$ cat config.mk
export PLATFORM = asap7
export DESIGN_NAME = game_controller
export DESIGN_NICKNAME = d
export VERILOG_FILES = /design/src/rtl/game_pkg.sv /design/src/rtl/hold_timer.sv /design/src/rtl/game_controller.sv
export SDC_FILE = /design/constraint.sdc
export NUM_CORES = 1
export LEC_CHECK = 0
export BUFFER_PORTS_ARGS = -buffer_cell BUFx2_ASAP7_75t_R
export CAP_MARGIN = 25
export CELL_PAD_IN_SITES_DETAIL_PLACEMENT = 1
export CELL_PAD_IN_SITES_GLOBAL_PLACEMENT = 1
export CORE_ASPECT_RATIO = 2
export CORE_MARGIN = 2.5
export CORE_UTILIZATION = 39
export CORNER = BC
export DETAILED_ROUTE_END_ITERATION = 8
export PLACE_DENSITY = 0.79
export SYNTH_ARGS = -nofsm -noshare
export SYNTH_HDL_FRONTEND = slang
export SYNTH_SLANG_ARGS = --single-unit
$ cat constraint.sdc
# times in ps, capacitances in fF
create_clock -name clock_50 -period 210 [get_ports clock_50]
set_clock_uncertainty 5 [all_clocks]
set_input_delay 21 -clock clock_50 [delete_from_list [all_inputs] [get_ports clock_50]]
set_output_delay 21 -clock clock_50 [all_outputs]
set_load 5 [all_outputs]
$ cat src/rtl/game_pkg.sv
// game_pkg: shared definitions for the memory-game controller.
//   - state codes S_INIT .. S_RESULT (3-bit, also shown on debug LEDs)
//   - hold counter width for the PREP reset stretch
//   - control strobe bundle and its Moore decode from the state code
package game_pkg;

  localparam int STATE_W = 3;
  localparam int HOLD_W  = 28;

  typedef enum logic [STATE_W-1:0] {
    S_INIT   = 3'd0,
    S_SETUP  = 3'd1,
    S_PREP   = 3'd2,
    S_SEQ    = 3'd3,
    S_PLAY   = 3'd4,
    S_CHECK  = 3'd5,
    S_NEXT   = 3'd6,
    S_RESULT = 3'd7
  } state_e;

  // Datapath control strobes driven by the controller.
  typedef struct packed {
    logic r1;
    logic r2;
    logic e1;
    logic e2;
    logic e3;
    logic e4;
    logic sel;
  } ctrl_t;

  // Strobes asserted in a given state. Anything unrecognised falls back to
  // the INIT pattern so the datapath is held in reset.
  function automatic ctrl_t decode_ctrl(input state_e st);
    ctrl_t c;
    c.r1  = 1'b0;
    c.r2  = 1'b0;
    c.e1  = 1'b0;
    c.e2  = 1'b0;
    c.e3  = 1'b0;
    c.e4  = 1'b0;
    c.sel = 1'b1;
    case (st)
      S_INIT: begin
        c.r1 = 1'b1;
        c.r2 = 1'b1;
      end
      S_SETUP:  c.e1  = 1'b1;
      S_PREP:   c.r2  = 1'b1;
      S_SEQ:    c.e3  = 1'b1;
      S_PLAY:   c.e2  = 1'b1;
      S_CHECK:  c.sel = 1'b1;
      S_NEXT:   c.e4  = 1'b1;
      S_RESULT: c.sel = 1'b0;
      default: begin
        c.r1 = 1'b1;
        c.r2 = 1'b1;
      end
    endcase
    return c;
  endfunction

endpackage

$ cat src/rtl/hold_timer.sv
// hold_timer: loadable down-counter that times the PREP reset stretch.
// Ports:
//   clock_50  in   system clock
//   reset     in   synchronous active-low reset (counter -> 0)
//   load      in   load load_val this cycle (has priority over counting)
//   load_val  in   value to load (HOLD_W bits)
//   zero      out  counter currently equals 0
// The counter decrements once per cycle while non-zero and then parks at 0,
// so it can never underflow.
module hold_timer
  import game_pkg::*;
(
  input  logic              clock_50,
  input  logic              reset,
  input  logic              load,
  input  logic [HOLD_W-1:0] load_val,
  output logic              zero
);

  logic [HOLD_W-1:0] count_r;

  // Counter register: reset, load, or count down towards zero.
  always_ff @(posedge clock_50) begin
    if (!reset) begin
      count_r <= {HOLD_W{1'b0}};
    end else if (load) begin
      count_r <= load_val;
    end else if (count_r != {HOLD_W{1'b0}}) begin
      count_r <= count_r - HOLD_W'(1);
    end else begin
      count_r <= count_r;
    end
  end

  assign zero = (count_r == {HOLD_W{1'b0}});

endmodule

$ cat src/rtl/game_controller.sv
// game_controller: control FSM for the memory-game datapath.
// Ports:
//   clock_50   in   50 MHz system clock
//   reset      in   synchronous active-low reset
//   enter      in   synchronised button level (edge-detected here)
//   end_fpga   in   FPGA playback finished
//   end_user   in   user finished entering the round
//   end_time   in   user input time expired
//   win        in   final round reached
//   match      in   user sequence equals FPGA sequence
//   r1, r2     out  global / per-round datapath resets
//   e1..e4     out  setup load, user entry, playback, round increment
//   sel        out  display select (1 game info, 0 result text)
//   state      out  current state code for debug LEDs
// The per-round reset r2 is held for P_HOLD cycles in PREP so that registers
// on the slow game clock are sure to see it.
module game_controller
  import game_pkg::*;
#(
  parameter int unsigned P_HOLD = 32'd200_000_000
) (
  input  logic               clock_50,
  input  logic               reset,
  input  logic               enter,
  input  logic               end_fpga,
  input  logic               end_user,
  input  logic               end_time,
  input  logic               win,
  input  logic               match,
  output logic               r1,
  output logic               r2,
  output logic               e1,
  output logic               e2,
  output logic               e3,
  output logic               e4,
  output logic               sel,
  output logic [STATE_W-1:0] state
);

  // Counter is loaded with P_HOLD-1 so PREP lasts exactly P_HOLD cycles.
  localparam logic [HOLD_W-1:0] HOLD_LOAD = HOLD_W'(P_HOLD - 32'd1);

  state_e state_r;
  state_e next_state_s;
  ctrl_t  ctrl_r;
  ctrl_t  next_ctrl_s;
  logic   enter_q_r;
  logic   enter_rise_s;
  logic   hold_load_s;
  logic   hold_zero_s;

  hold_timer u_hold_timer (
    .clock_50 (clock_50),
    .reset    (reset),
    .load     (hold_load_s),
    .load_val (HOLD_LOAD),
    .zero     (hold_zero_s)
  );

  // Button edge detector; resets high so a button held through reset is not a press.
  always_ff @(posedge clock_50) begin
    if (!reset) begin
      enter_q_r <= 1'b1;
    end else begin
      enter_q_r <= enter;
    end
  end

  assign enter_rise_s = enter & ~enter_q_r;

  // State register.
  always_ff @(posedge clock_50) begin
    if (!reset) begin
      state_r <= S_INIT;
    end else begin
      state_r <= next_state_s;
    end
  end

  // Next-state logic; also requests a hold counter load on every PREP entry.
  always_comb begin
    next_state_s = state_r;
    hold_load_s  = 1'b0;
    case (state_r)
      S_INIT: next_state_s = S_SETUP;
      S_SETUP: begin
        if (enter_rise_s) begin
          next_state_s = S_PREP;
          hold_load_s  = 1'b1;
        end else begin
          next_state_s = S_SETUP;
        end
      end
      S_PREP: begin
        if (hold_zero_s) begin
          next_state_s = S_SEQ;
        end else begin
          next_state_s = S_PREP;
        end
      end
      S_SEQ: begin
        if (end_fpga) begin
          next_state_s = S_PLAY;
        end else begin
          next_state_s = S_SEQ;
        end
      end
      S_PLAY: begin
        // Timeout wins over a simultaneous end of user entry.
        if (end_time) begin
          next_state_s = S_RESULT;
        end else if (end_user) begin
          next_state_s = S_CHECK;
        end else begin
          next_state_s = S_PLAY;
        end
      end
      S_CHECK: begin
        if (match) begin
          next_state_s = S_NEXT;
        end else begin
          next_state_s = S_RESULT;
        end
      end
      S_NEXT: begin
        // win reflects the round just completed (counter not yet incremented).
        if (win) begin
          next_state_s = S_RESULT;
        end else begin
          next_state_s = S_PREP;
          hold_load_s  = 1'b1;
        end
      end
      S_RESULT: begin
        if (enter_rise_s) begin
          next_state_s = S_INIT;
        end else begin
          next_state_s = S_RESULT;
        end
      end
      default: next_state_s = S_INIT;
    endcase
    next_ctrl_s = decode_ctrl(next_state_s);
  end

  // Output register: decoded from the next state so it always matches state_r.
  always_ff @(posedge clock_50) begin
    if (!reset) begin
      ctrl_r <= decode_ctrl(S_INIT);
    end else begin
      ctrl_r <= next_ctrl_s;
    end
  end

  assign r1    = ctrl_r.r1;
  assign r2    = ctrl_r.r2;
  assign e1    = ctrl_r.e1;
  assign e2    = ctrl_r.e2;
  assign e3    = ctrl_r.e3;
  assign e4    = ctrl_r.e4;
  assign sel   = ctrl_r.sel;
  assign state = state_r;

endmodule

==> results.cfg, run 1 <==
[run_status]
status = complete, no violations

[cells_and_area]
final-instance-count-excl-fill = 376
area_growth_from_synthesis_to_layout_pct = 23.0
utilization_pct = 49.3
post_route_cells_drive_above_1_share_pct = 48.6
most_frequent_cells_in_the_layout = DFFHQNx1_ASAP7_75t_R (39), BUFx3_ASAP7_75t_R (32), OA21x2_ASAP7_75t_R (25), INVx1_ASAP7_75t_R (21), BUFx2_ASAP7_75t_R (20)
final_cell_area_um2 = 38.4
fin_nets = 291
antenna_diode_count = 0
fillerInstances = 538
layout_commonest_cell = DFFHQNx1_ASAP7_75t_R

[synthesis]
synth.yosys.seq_area_share_pct = 36.5
ys_seq_elements = 39
ys_types = 35
synth_area_leaders = DFFHQNx1_ASAP7_75t_R (36%), OA21x2_ASAP7_75t_R (8.2%), AND2x2_ASAP7_75t_R (4.2%)
synth_top_flop_cell = DFFHQNx1_ASAP7_75t_R
syn_nets = 240
async_flop_share_pct = 0
yosys.area.top_type_share_pct = 36.5
netlist.top_cell.by_area = DFFHQNx1_ASAP7_75t_R
ys.warnings.count = 1
netlist_instances = 232
synthesis.area_um2 = 31.2
syn-mean-instance-area_um2 = 0.134

[hold_path]
hold_class = input port to flop
worstHoldPathCells = 3
worst_hold_launch = reset
worstHoldEndpoint = u_hold_timer.count_r[23]$_SDFFE_PN0P_

[placement]
dp_worst_setup_slack_ps = 9.46
finalWeightedCongestion = 0.534
standard_cell_area_after_detailed_placement_um2 = 37.4
place_inst = 366
portbufs = 17
dp_hpwl_um = 527

[setup_path]
worst_ep_required_time_ps = 241
crit_path_top_delay_cell = DFFHQNx1_ASAP7_75t_R
path_cells = INVx2 -> AND3x1 -> AO32x1 -> NOR3x1 -> AND4x2
cp_slowest_stage_delay_ps = 58
crit_family = simple AND/OR/NAND/NOR gates
critical_path.max_fanout = 8
setup.worst_path.start_class = flop
path_class = flop to flop
timing.reg2reg.worst_path_depth = 5
timing.rr.start = state[0]$_SDFF_PN0_
worstSetupStartpoint = state[0]$_SDFF_PN0_
critical_path.reg2reg.endpoint = e4$_SDFF_PN0_
r2r_setup_slk_ps = 10
critical_path.endpoint_type = flop
critical_path_arrival_ps = 230
critical_path_buffers_and_inverters = 1

[floorplan]
overall_die_area_um2 = 200
core_region_um2 = 77.8
initial_core_util_pct = 40.1
top_level_ports = 18
rows = 46
die_y_um = 17.6
die_w_um = 11.3

[sta]
timing.slew.headroom_pct = 78.1
slew_violations = 0
timing.setup.tns_ps = 0
final.period_utilization_pct = 95.0
worst_slack_ps = 10.5
fin_worst_hold_slack_ps = 6.96
achievable-frequency_ghz = 5.01
number_of_failing_hold_endpoints_at_the_final_stage = 0
grt_setup_unrepaired = false
finalSetupViolCount = 0
slew_at_the_pin_closest_to_its_max_slew_limit_ps = 70.2
timing.final.crit_period_ps = 200

[grt]
vias_in_the_first_global_route = 2291
grt_use_total_pct = 4.13
grt_m2_usage_pct = 6.00
grt_first_pass_wirelength_um = 1040
grt_util_m3_pct = 10.4
busiest_layer = M3
remaining_global_route_overflow = 0
grt_max_degree = 23
gr-usage-m4_pct = 1.58

[clock_tree]
cts_root_buffer = BUFx4_ASAP7_75t_R
clock-sinks = 39
clock_tree.buffer_depth = 2
clk_pin_slew_worst_paths_ps = 18
tritoncts.num_buffers = 5
cts-htree-levels = 2
clk_latency_ps = 43
tritoncts = built
cts_setup_buffers = 0

[drt]
drc = 0
routed_length_per_placed_instance_um = 1.72
overall_via_count_from_detail_route = 2158
postRouteWirelength_um = 647
route.antenna.remaining_nets = 0
initialDrtViolationCount = 24
detail_route.first_pass.iterations = 4
detail_route.vias_per_cell = 5.74

[power_and_ir_drop]
power.leakage_nw = 26.3
powerDensity_nw_per_um2 = 44400
vdd_drop_max_uv = 7740
total_power_mw = 1.70

[job]
maxCapViolCount = 0
==> worst min-delay path, cell delays in order <==
cell and delay (ps):
BUFx2_ASAP7_75t_R 12, INVx1_ASAP7_75t_R 23, AOI21x1_ASAP7_75t_R 10
==> kinds of logic after synthesis <==
kind of cell	Yosys count	synth area share, %
flops	39	36.5
compound gates	61	22.4
xor+xnor	14	7.20
simple gates	84	27.2
buf+inv	34	6.73
==> cell usage after synthesis, types with 6 or more instances <==
cell / instances
DFFHQNx1_ASAP7_75t_R: 39
OA21x2_ASAP7_75t_R: 25
INVx1_ASAP7_75t_R: 21
AND2x2_ASAP7_75t_R: 15
AO21x1_ASAP7_75t_R: 14
NAND2x1_ASAP7_75t_R: 13
AND3x1_ASAP7_75t_R: 10
AOI21x1_ASAP7_75t_R: 9
AND4x2_ASAP7_75t_R: 7
XNOR2x2_ASAP7_75t_R: 7
XOR2x2_ASAP7_75t_R: 7
NAND3x1_ASAP7_75t_R: 6
OR3x1_ASAP7_75t_R: 6
==> flip-flops by register name, summed over array words and instances (netlist names) <==
| signal | flops |
|---|---|
| e4 | 1 |
| e2 | 1 |
| state | 3 |
| r1 | 1 |
| enter_q_r | 1 |
| e3 | 1 |
| u_hold_timer.count_r | 28 |
| sel | 1 |
| e1 | 1 |
| r2 | 1 |
==> layout make-up <==
cell class | instances | area, um^2 | share of cell area [%]
Multi-Input combinational cell | 159 | 17.7 | 46.2
Sequential cell | 39 | 11.4 | 29.6
Timing Repair Buffer | 55 | 4.77 | 12.4
Tap cell | 92 | 2.68 | 6.99
Inverter | 23 | 1.04 | 2.70
Clock buffer | 7 | 0.700 | 1.82
Clock inverter | 1 | 0.102 | 0.266
==> metal layers <==
| metal | routed length, um | vias up |
|---|---|---|
| M1 | - | 909 |
| M2 | 205 | 1188 |
| M3 | 385 | 48 |
| M4 | 37 | 13 |
| M5 | 19 | 0 |
| M6 | 0 | 0 |
| M7 | 0 | - |
==> how the worst max path moves through the flow <==
stage / end / slack (ps) / depth (start not counted)
floorplan: u_hold_timer.count_r[14]$_SDFFE_PN0P_ / 4 / 6
finish: e4$_SDFF_PN0_ / 10 / 5
global placement: u_hold_timer.count_r[4]$_SDFFE_PN0P_ / 10 / 6
detailed placement: u_hold_timer.count_r[5]$_SDFFE_PN0P_ / 9 / 6
CTS: u_hold_timer.count_r[14]$_SDFFE_PN0P_ / 13 / 6
global route: e4$_SDFF_PN0_ / 3 / 5
==> where the power goes <==
group | internal [mW] | switching (mW)
Clock | 0.0786 | 0.0989
Combinational | 0.572 | 0.500
Sequential | 0.412 | 0.0433
==> repair_timing <==
item / 4_1_cts / 5_1_grt
gates resized for setup: 0 / 0
hold buffers: 1 / 1
endpoints found under the hold margin: 1 / 1
No activity file was read; power rests on OpenSTA's default activity.
==> inputs of run 2 (changes only) <==
- ABC_AREA: not set -> 1
- BUFFER_PORTS_ARGS: -buffer_cell BUFx2_ASAP7_75t_R -> not set
- DONT_BUFFER_PORTS: not set -> 1
- PLACE_DENSITY: 0.79 -> 0.78
- SETUP_SLACK_MARGIN: not set -> 40.0
==> run 2 against run 1 <==
Against the previous run:
- sequential cell count did not move
- global-route usage grew 0.87 points
- wire length increased by 34%
- core utilization increased by 5.3 points
- worst hold slack worse by 5.2 ps
- via count grew 13%
- worst setup slack better by 7.8 ps
- first-iteration DRC count is 21% higher
- combinational power up 33%
- die area rose by 4.3%
- synthesized cell count is 17% higher
- critical endpoint is now r1$_SDFF_PN1_
==> results.cfg, run 2 <==
[run_status]
status = complete, no violations

[setup_path]
crit_family = simple AND/OR/NAND/NOR gates
critical_path_arrival_ps = 221
cp_slowest_stage_delay_ps = 57
path_cells = NOR2x1 -> NAND2x1 -> INVx1 -> NOR2x1 -> NAND2x1 -> NOR2x1 -> AOI21x1 -> NOR3x1
timing.rr.start = state[1]$_SDFF_PN0_
setup.worst_path.start_class = flop
worst_ep_required_time_ps = 240
path_class = flop to flop
path_depth = 8
r2r_setup_slk_ps = 18
crit_path_top_delay_cell = DFFHQNx2_ASAP7_75t_R
critical_path.max_fanout = 5
critical-path-top-cell-by-count = NOR2x1_ASAP7_75t_R
critical_path.endpoint_type = flop
worstSetupStartpoint = state[1]$_SDFF_PN0_
critical_path_buffers_and_inverters = 1
timing.reg2reg.worst_path_depth = 8

[cells_and_area]
layout_commonest_cell = BUFx3_ASAP7_75t_R
antenna_diode_count = 0
layout.area.seq_um2 = 11.4
post_route_cells_drive_above_1_share_pct = 40.8
fillerInstances = 562
fin_nets = 343
multi_input_comb_area_um2 = 20.8
max_flop_register = u_hold_timer.count_r
utilization_pct = 54.6
area_growth_from_synthesis_to_layout_pct = 34.7
largest_register_ffs = 28
most_frequent_cells_in_the_layout = BUFx3_ASAP7_75t_R (38), DFFHQNx1_ASAP7_75t_R (36), INVx1_ASAP7_75t_R (35), NAND2x1_ASAP7_75t_R (32), AOI21x1_ASAP7_75t_R (30)
final_cell_area_um2 = 44.9

[clock_tree]
clk_pin_slew_worst_paths_ps = 20
clk_latency_ps = 44
clock-sinks = 39
cts-htree-levels = 2
tritoncts = built
cts_root_buffer = BUFx4_ASAP7_75t_R
clock_tree.buffer_depth = 2
tritoncts.num_buffers = 5

[synthesis]
netlist.top_cell.by_area = DFFHQNx1_ASAP7_75t_R
syn_nets = 279
yosys.area.top_type_share_pct = 34.1
async_flop_share_pct = 0
synthesis.area_um2 = 33.3
ys_types = 27
syn-mean-instance-area_um2 = 0.123
ys_seq_elements = 39
synth.yosys.seq_area_share_pct = 34.1
synth_top_flop_cell = DFFHQNx1_ASAP7_75t_R
synth_area_leaders = DFFHQNx1_ASAP7_75t_R (34%), NAND2x1_ASAP7_75t_R (11%), AOI21x1_ASAP7_75t_R (11%)
ys.warnings.count = 1
synth.cells.most_frequent = INVx1_ASAP7_75t_R (40), NAND2x1_ASAP7_75t_R (40), DFFHQNx1_ASAP7_75t_R (39), NOR2x1_ASAP7_75t_R (32), AOI21x1_ASAP7_75t_R (30)
netlist_instances = 271

[floorplan]
die_w_um = 11.5
overall_die_area_um2 = 208
core_region_um2 = 82.2
rows = 47
die_y_um = 18.1
initial_core_util_pct = 40.5
top_level_ports = 18

[grt]
grt_use_total_pct = 5.00
grt_max_degree = 14
grt_first_pass_wirelength_um = 1290
vias_in_the_first_global_route = 2506
remaining_global_route_overflow = 0

[hold_path]
worst_hold_launch = end_time
hold_class = input port to flop
worstHoldPathCells = 3

[sta]
timing.final.crit_period_ps = 192
timing.slew.headroom_pct = 73.6
grt_setup_unrepaired = true
number_of_failing_hold_endpoints_at_the_final_stage = 0
achievable-frequency_ghz = 5.22
slew_violations = 0
slew_at_the_pin_closest_to_its_max_slew_limit_ps = 84.6
finalSetupViolCount = 0
final.period_utilization_pct = 91.3
timing.setup.tns_ps = 0

[drt]
m4_wirelength_um = 44
detail_route.first_pass.iterations = 6
postRouteWirelength_um = 870
m2_length_um = 236
route.antenna.remaining_nets = 0
initialDrtViolationCount = 29
drc = 0
overall_via_count_from_detail_route = 2448
detail_route.vias_per_cell = 5.69
routed_length_per_placed_instance_um = 2.02
total_m3_wirelength_after_detailed_routing_um = 551

[job]
maxCapViolCount = 0

[power_and_ir_drop]
vdd_drop_max_uv = 7940
power.leakage_nw = 31.6
powerDensity_nw_per_um2 = 48100
total_power_mw = 2.16

[placement]
portbufs = 0
standard_cell_area_after_detailed_placement_um2 = 37.4
dp_hpwl_um = 576
finalWeightedCongestion = 0.572
[run 2: repair_timing]
item	4_1_cts	5_1_grt
setup endpoints to repair	37	38
gates cloned	1	0
setup buffers	29	6
endpoints found under the hold margin	24	0
resized for setup	46	9
pin swaps	24	7
hold buffers	6	0
[run 2: layout make-up]
cell class / instances / area share, %
timing repair buffer: 64 / 14.9
timing repair inverter: 1 / 0.162
inverter: 42 / 4.55
tap: 94 / 6.11
sequential: 39 / 25.4
clock buffer: 6 / 2.11
clock inverter: 2 / 0.325
multi-input combinational: 182 / 46.4
[run 2: worst reg2reg max path, stage by stage, from the launching register on]
cell and delay (ps):
DFFHQNx2_ASAP7_75t_R 57, NOR2x1_ASAP7_75t_R 22, NAND2x1_ASAP7_75t_R 15, INVx1_ASAP7_75t_R 10, NOR2x1_ASAP7_75t_R 15, NAND2x1_ASAP7_75t_R 10
NOR2x1_ASAP7_75t_R 17, AOI21x1_ASAP7_75t_R 20, NOR3x1_ASAP7_75t_R 12
[run 2: report_power, final]
part	total, mW	leakage (nW)	internal, mW	switching [mW]
sequential	0.506	6.37	0.436	0.0699
clock	0.232	0.935	0.125	0.106
combinational	1.42	24.3	0.647	0.773
[run 2: stage by stage]
stage,setup WS (ps),std cells,hold slack (ps)
after floorplan,8.44,271,16.2
final,18.3,430,1.74
after global routing,14.1,430,0.978
after CTS,24.4,424,0.362
after global placement,10.5,380,17.3
after detailed placement,8.83,380,17.4
[run 2: cell families (layout without fill, tap and decap cells)]
group / Yosys count / in the layout / synth area share (%)
xor gates and xnor gates: 3 / 3 / 1.44
AOI/OAI and AO/OA: 63 / 63 / 21.3
and+or+nand+nor: 116 / 116 / 34.9
buffers and inverters: 50 / 115 / 8.23
DFF: 39 / 39 / 34.1
[run 2: path summary, 6_finish.rpt]
check	to
min reg2reg	u_hold_timer.count_r[27]$_SDFFE_PN0P_
max reg2reg	r1$_SDFF_PN1_
min	state[1]$_SDFF_PN0_
max	r1$_SDFF_PN1_
[run 2: metal layers]
layer / vias up / part of all wire, % / GRT usage (%)
M1: 976 / - / -
M2: 1369 / 27 / 6.42
M3: 73 / 63 / 13.6
M4: 30 / 5.1 / 1.67
M5: 0 / 4.4 / 1.99
M6: 0 / 0 / 0
M7: - / 0 / 0
==> inputs of run 3 (changes only) <==
- ABC_AREA: 1 -> not set
- PLACE_DENSITY: 0.78 -> 0.77
==> run 3 against run 2 <==
Against the previous run:
- the flow now finishes with violations (hold timing)
- sequential cell count is the same
- fmax shrank 1.6%
- combinational power fell by 17%
- count of clock-buffer cells in the layout grew 1
- global-route usage is 0.47 points lower
- power down 14%
- clock power fell by 12%
- largest cell class unchanged
==> results.cfg, run 3 (synthesis results as in run 1) <==
[run_status]
status = finished with violations
failing_checks = hold timing

[setup_path]
crit_family = simple AND/OR/NAND/NOR gates
path_class = flop to flop
critical_path_arrival_ps = 226
worst_ep_required_time_ps = 241
critical_path.endpoint_type = flop
setup.worst_path.start_class = flop
cp_slowest_stage_delay_ps = 42
critical-path-top-cell-by-count = AND4x2_ASAP7_75t_R
path_cells = AND4x2 -> AND4x2 -> AOI211x1 -> BUFx5 -> XNOR2x2 -> OA21x2
critical_path.max_fanout = 11
worstSetupStartpoint = u_hold_timer.count_r[15]$_SDFFE_PN0P_
timing.rr.start = u_hold_timer.count_r[15]$_SDFFE_PN0P_
crit_path_top_delay_cell = DFFHQNx1_ASAP7_75t_R
critical_path_buffers_and_inverters = 1

[floorplan]
rows = 46
core_region_um2 = 77.8
top_level_ports = 18
die_w_um = 11.3
initial_core_util_pct = 40.1
overall_die_area_um2 = 200
die_y_um = 17.6

[cells_and_area]
fin_nets = 298
most_frequent_cells_in_the_layout = BUFx3_ASAP7_75t_R (46), DFFHQNx1_ASAP7_75t_R (35), OA21x2_ASAP7_75t_R (25), INVx1_ASAP7_75t_R (20), AND2x2_ASAP7_75t_R (15)
area_growth_from_synthesis_to_layout_pct = 30.7
layout_commonest_cell = BUFx3_ASAP7_75t_R
largest_register_ffs = 28
max_flop_register = u_hold_timer.count_r
final-instance-count-excl-fill = 383
final_cell_area_um2 = 40.8
utilization_pct = 52.4
post_route_cells_drive_above_1_share_pct = 54.3
antenna_diode_count = 0

[placement]
portbufs = 0
place_inst = 346
finalWeightedCongestion = 0.548
standard_cell_area_after_detailed_placement_um2 = 36.3
dp_hpwl_um = 519

[clock_tree]
tritoncts = built
cts-htree-levels = 2
hold_buffers = 6
cts_root_buffer = BUFx4_ASAP7_75t_R
clock_tree.buffer_depth = 2
clk_pin_slew_worst_paths_ps = 18
clock-sinks = 39
tritoncts.num_buffers = 5
clk_latency_ps = 43

[sta]
grt_setup_unrepaired = true
slew_violations = 0
timing.slew.headroom_pct = 81.1
achievable-frequency_ghz = 5.13
timing.setup.tns_ps = 0
final.period_utilization_pct = 92.8
fin_worst_hold_slack_ps = -25.8
timing.final.crit_period_ps = 195
slew_at_the_pin_closest_to_its_max_slew_limit_ps = 60.6
number_of_failing_hold_endpoints_at_the_final_stage = 25
finalSetupViolCount = 0

[drt]
overall_via_count_from_detail_route = 2306
initialDrtViolationCount = 36
route.antenna.remaining_nets = 0
detail_route.vias_per_cell = 6.02
routed_length_per_placed_instance_um = 1.90
detail_route.first_pass.iterations = 4
drc = 0
postRouteWirelength_um = 729

[power_and_ir_drop]
powerDensity_nw_per_um2 = 45300
power.leakage_nw = 29.3
vdd_drop_max_uv = 8280
total_power_mw = 1.85

[grt]
vias_in_the_first_global_route = 2312
grt_first_pass_wirelength_um = 1130
remaining_global_route_overflow = 0
grt_use_total_pct = 4.53
grt_max_degree = 24

[hold_path]
hold_class = input port to flop
worst_hold_launch = reset

[job]
maxCapViolCount = 0
[run 3: layout make-up]
class | instances | area [um^2]
inverters | 23 | 1.12
fillers | 533 | 37.0
well taps | 92 | 2.68
repair buffers | 62 | 5.89
clock buffers | 7 | 0.860
flip-flops and latches | 39 | 11.4
clock inverters | 1 | 0.0729
multi-input cells | 159 | 18.7
[run 3: worst paths after layout]
kind | to | cells past startpoint | slack, ps
setup / recovery | u_hold_timer.count_r[8]$_SDFFE_PN0P_ | 6 | 15
hold / removal | state[1]$_SDFF_PN0_ | 1 | -26
setup reg to reg | u_hold_timer.count_r[8]$_SDFFE_PN0P_ | 6 | 15
hold reg to reg | u_hold_timer.count_r[23]$_SDFFE_PN0P_ | 2 | 41
[run 3: per-stage QoR]
stage                     setup slack (ps)  hold slack, ps
after floorplan                       8.77            21.2
after global placement                9.52            20.6
after detailed placement              8.03            20.5
after CTS                             16.5           -27.2
after global routing                  11.4           -29.6
final                                 15.2           -25.8
[run 3: layer usage]
| layer | GRT usage [%] | vias up | routed length [um] |
|---|---|---|---|
| M7 | 0 | - | 0 |
| M3 | 11.3 | 91 | 435 |
| M4 | 1.85 | 25 | 52 |
| M5 | 1.86 | 0 | 24 |
| M1 | - | 922 | - |
| M6 | 0 | 0 | 0 |
| M2 | 6.59 | 1268 | 216 |
[run 3: worst reg2reg max path, stage by stage (launching register included)]
cell and delay [ps]:
DFFHQNx1_ASAP7_75t_R 42, AND4x2_ASAP7_75t_R 30, AND4x2_ASAP7_75t_R 32, AOI211x1_ASAP7_75t_R 15, BUFx5_ASAP7_75t_R 25, XNOR2x2_ASAP7_75t_R 24
OA21x2_ASAP7_75t_R 15
[run 3: repair_timing]
action / 4_1_cts / 5_1_grt
gates cloned: 1 / 0
setup buffers: 17 / 5
endpoints found under the hold margin: 31 / 25
resized for setup: 13 / 6
pin swaps: 24 / 11
endpoints found under the setup margin: 38 / 38
[run 3: where the power goes]
group	leakage [nW]	total (mW)	switching (mW)	internal, mW
Clock	0.745	0.204	0.101	0.103
Combinational	22.1	1.18	0.533	0.650
Sequential	6.42	0.459	0.0449	0.414
Total	29.3	1.85	0.679	1.17
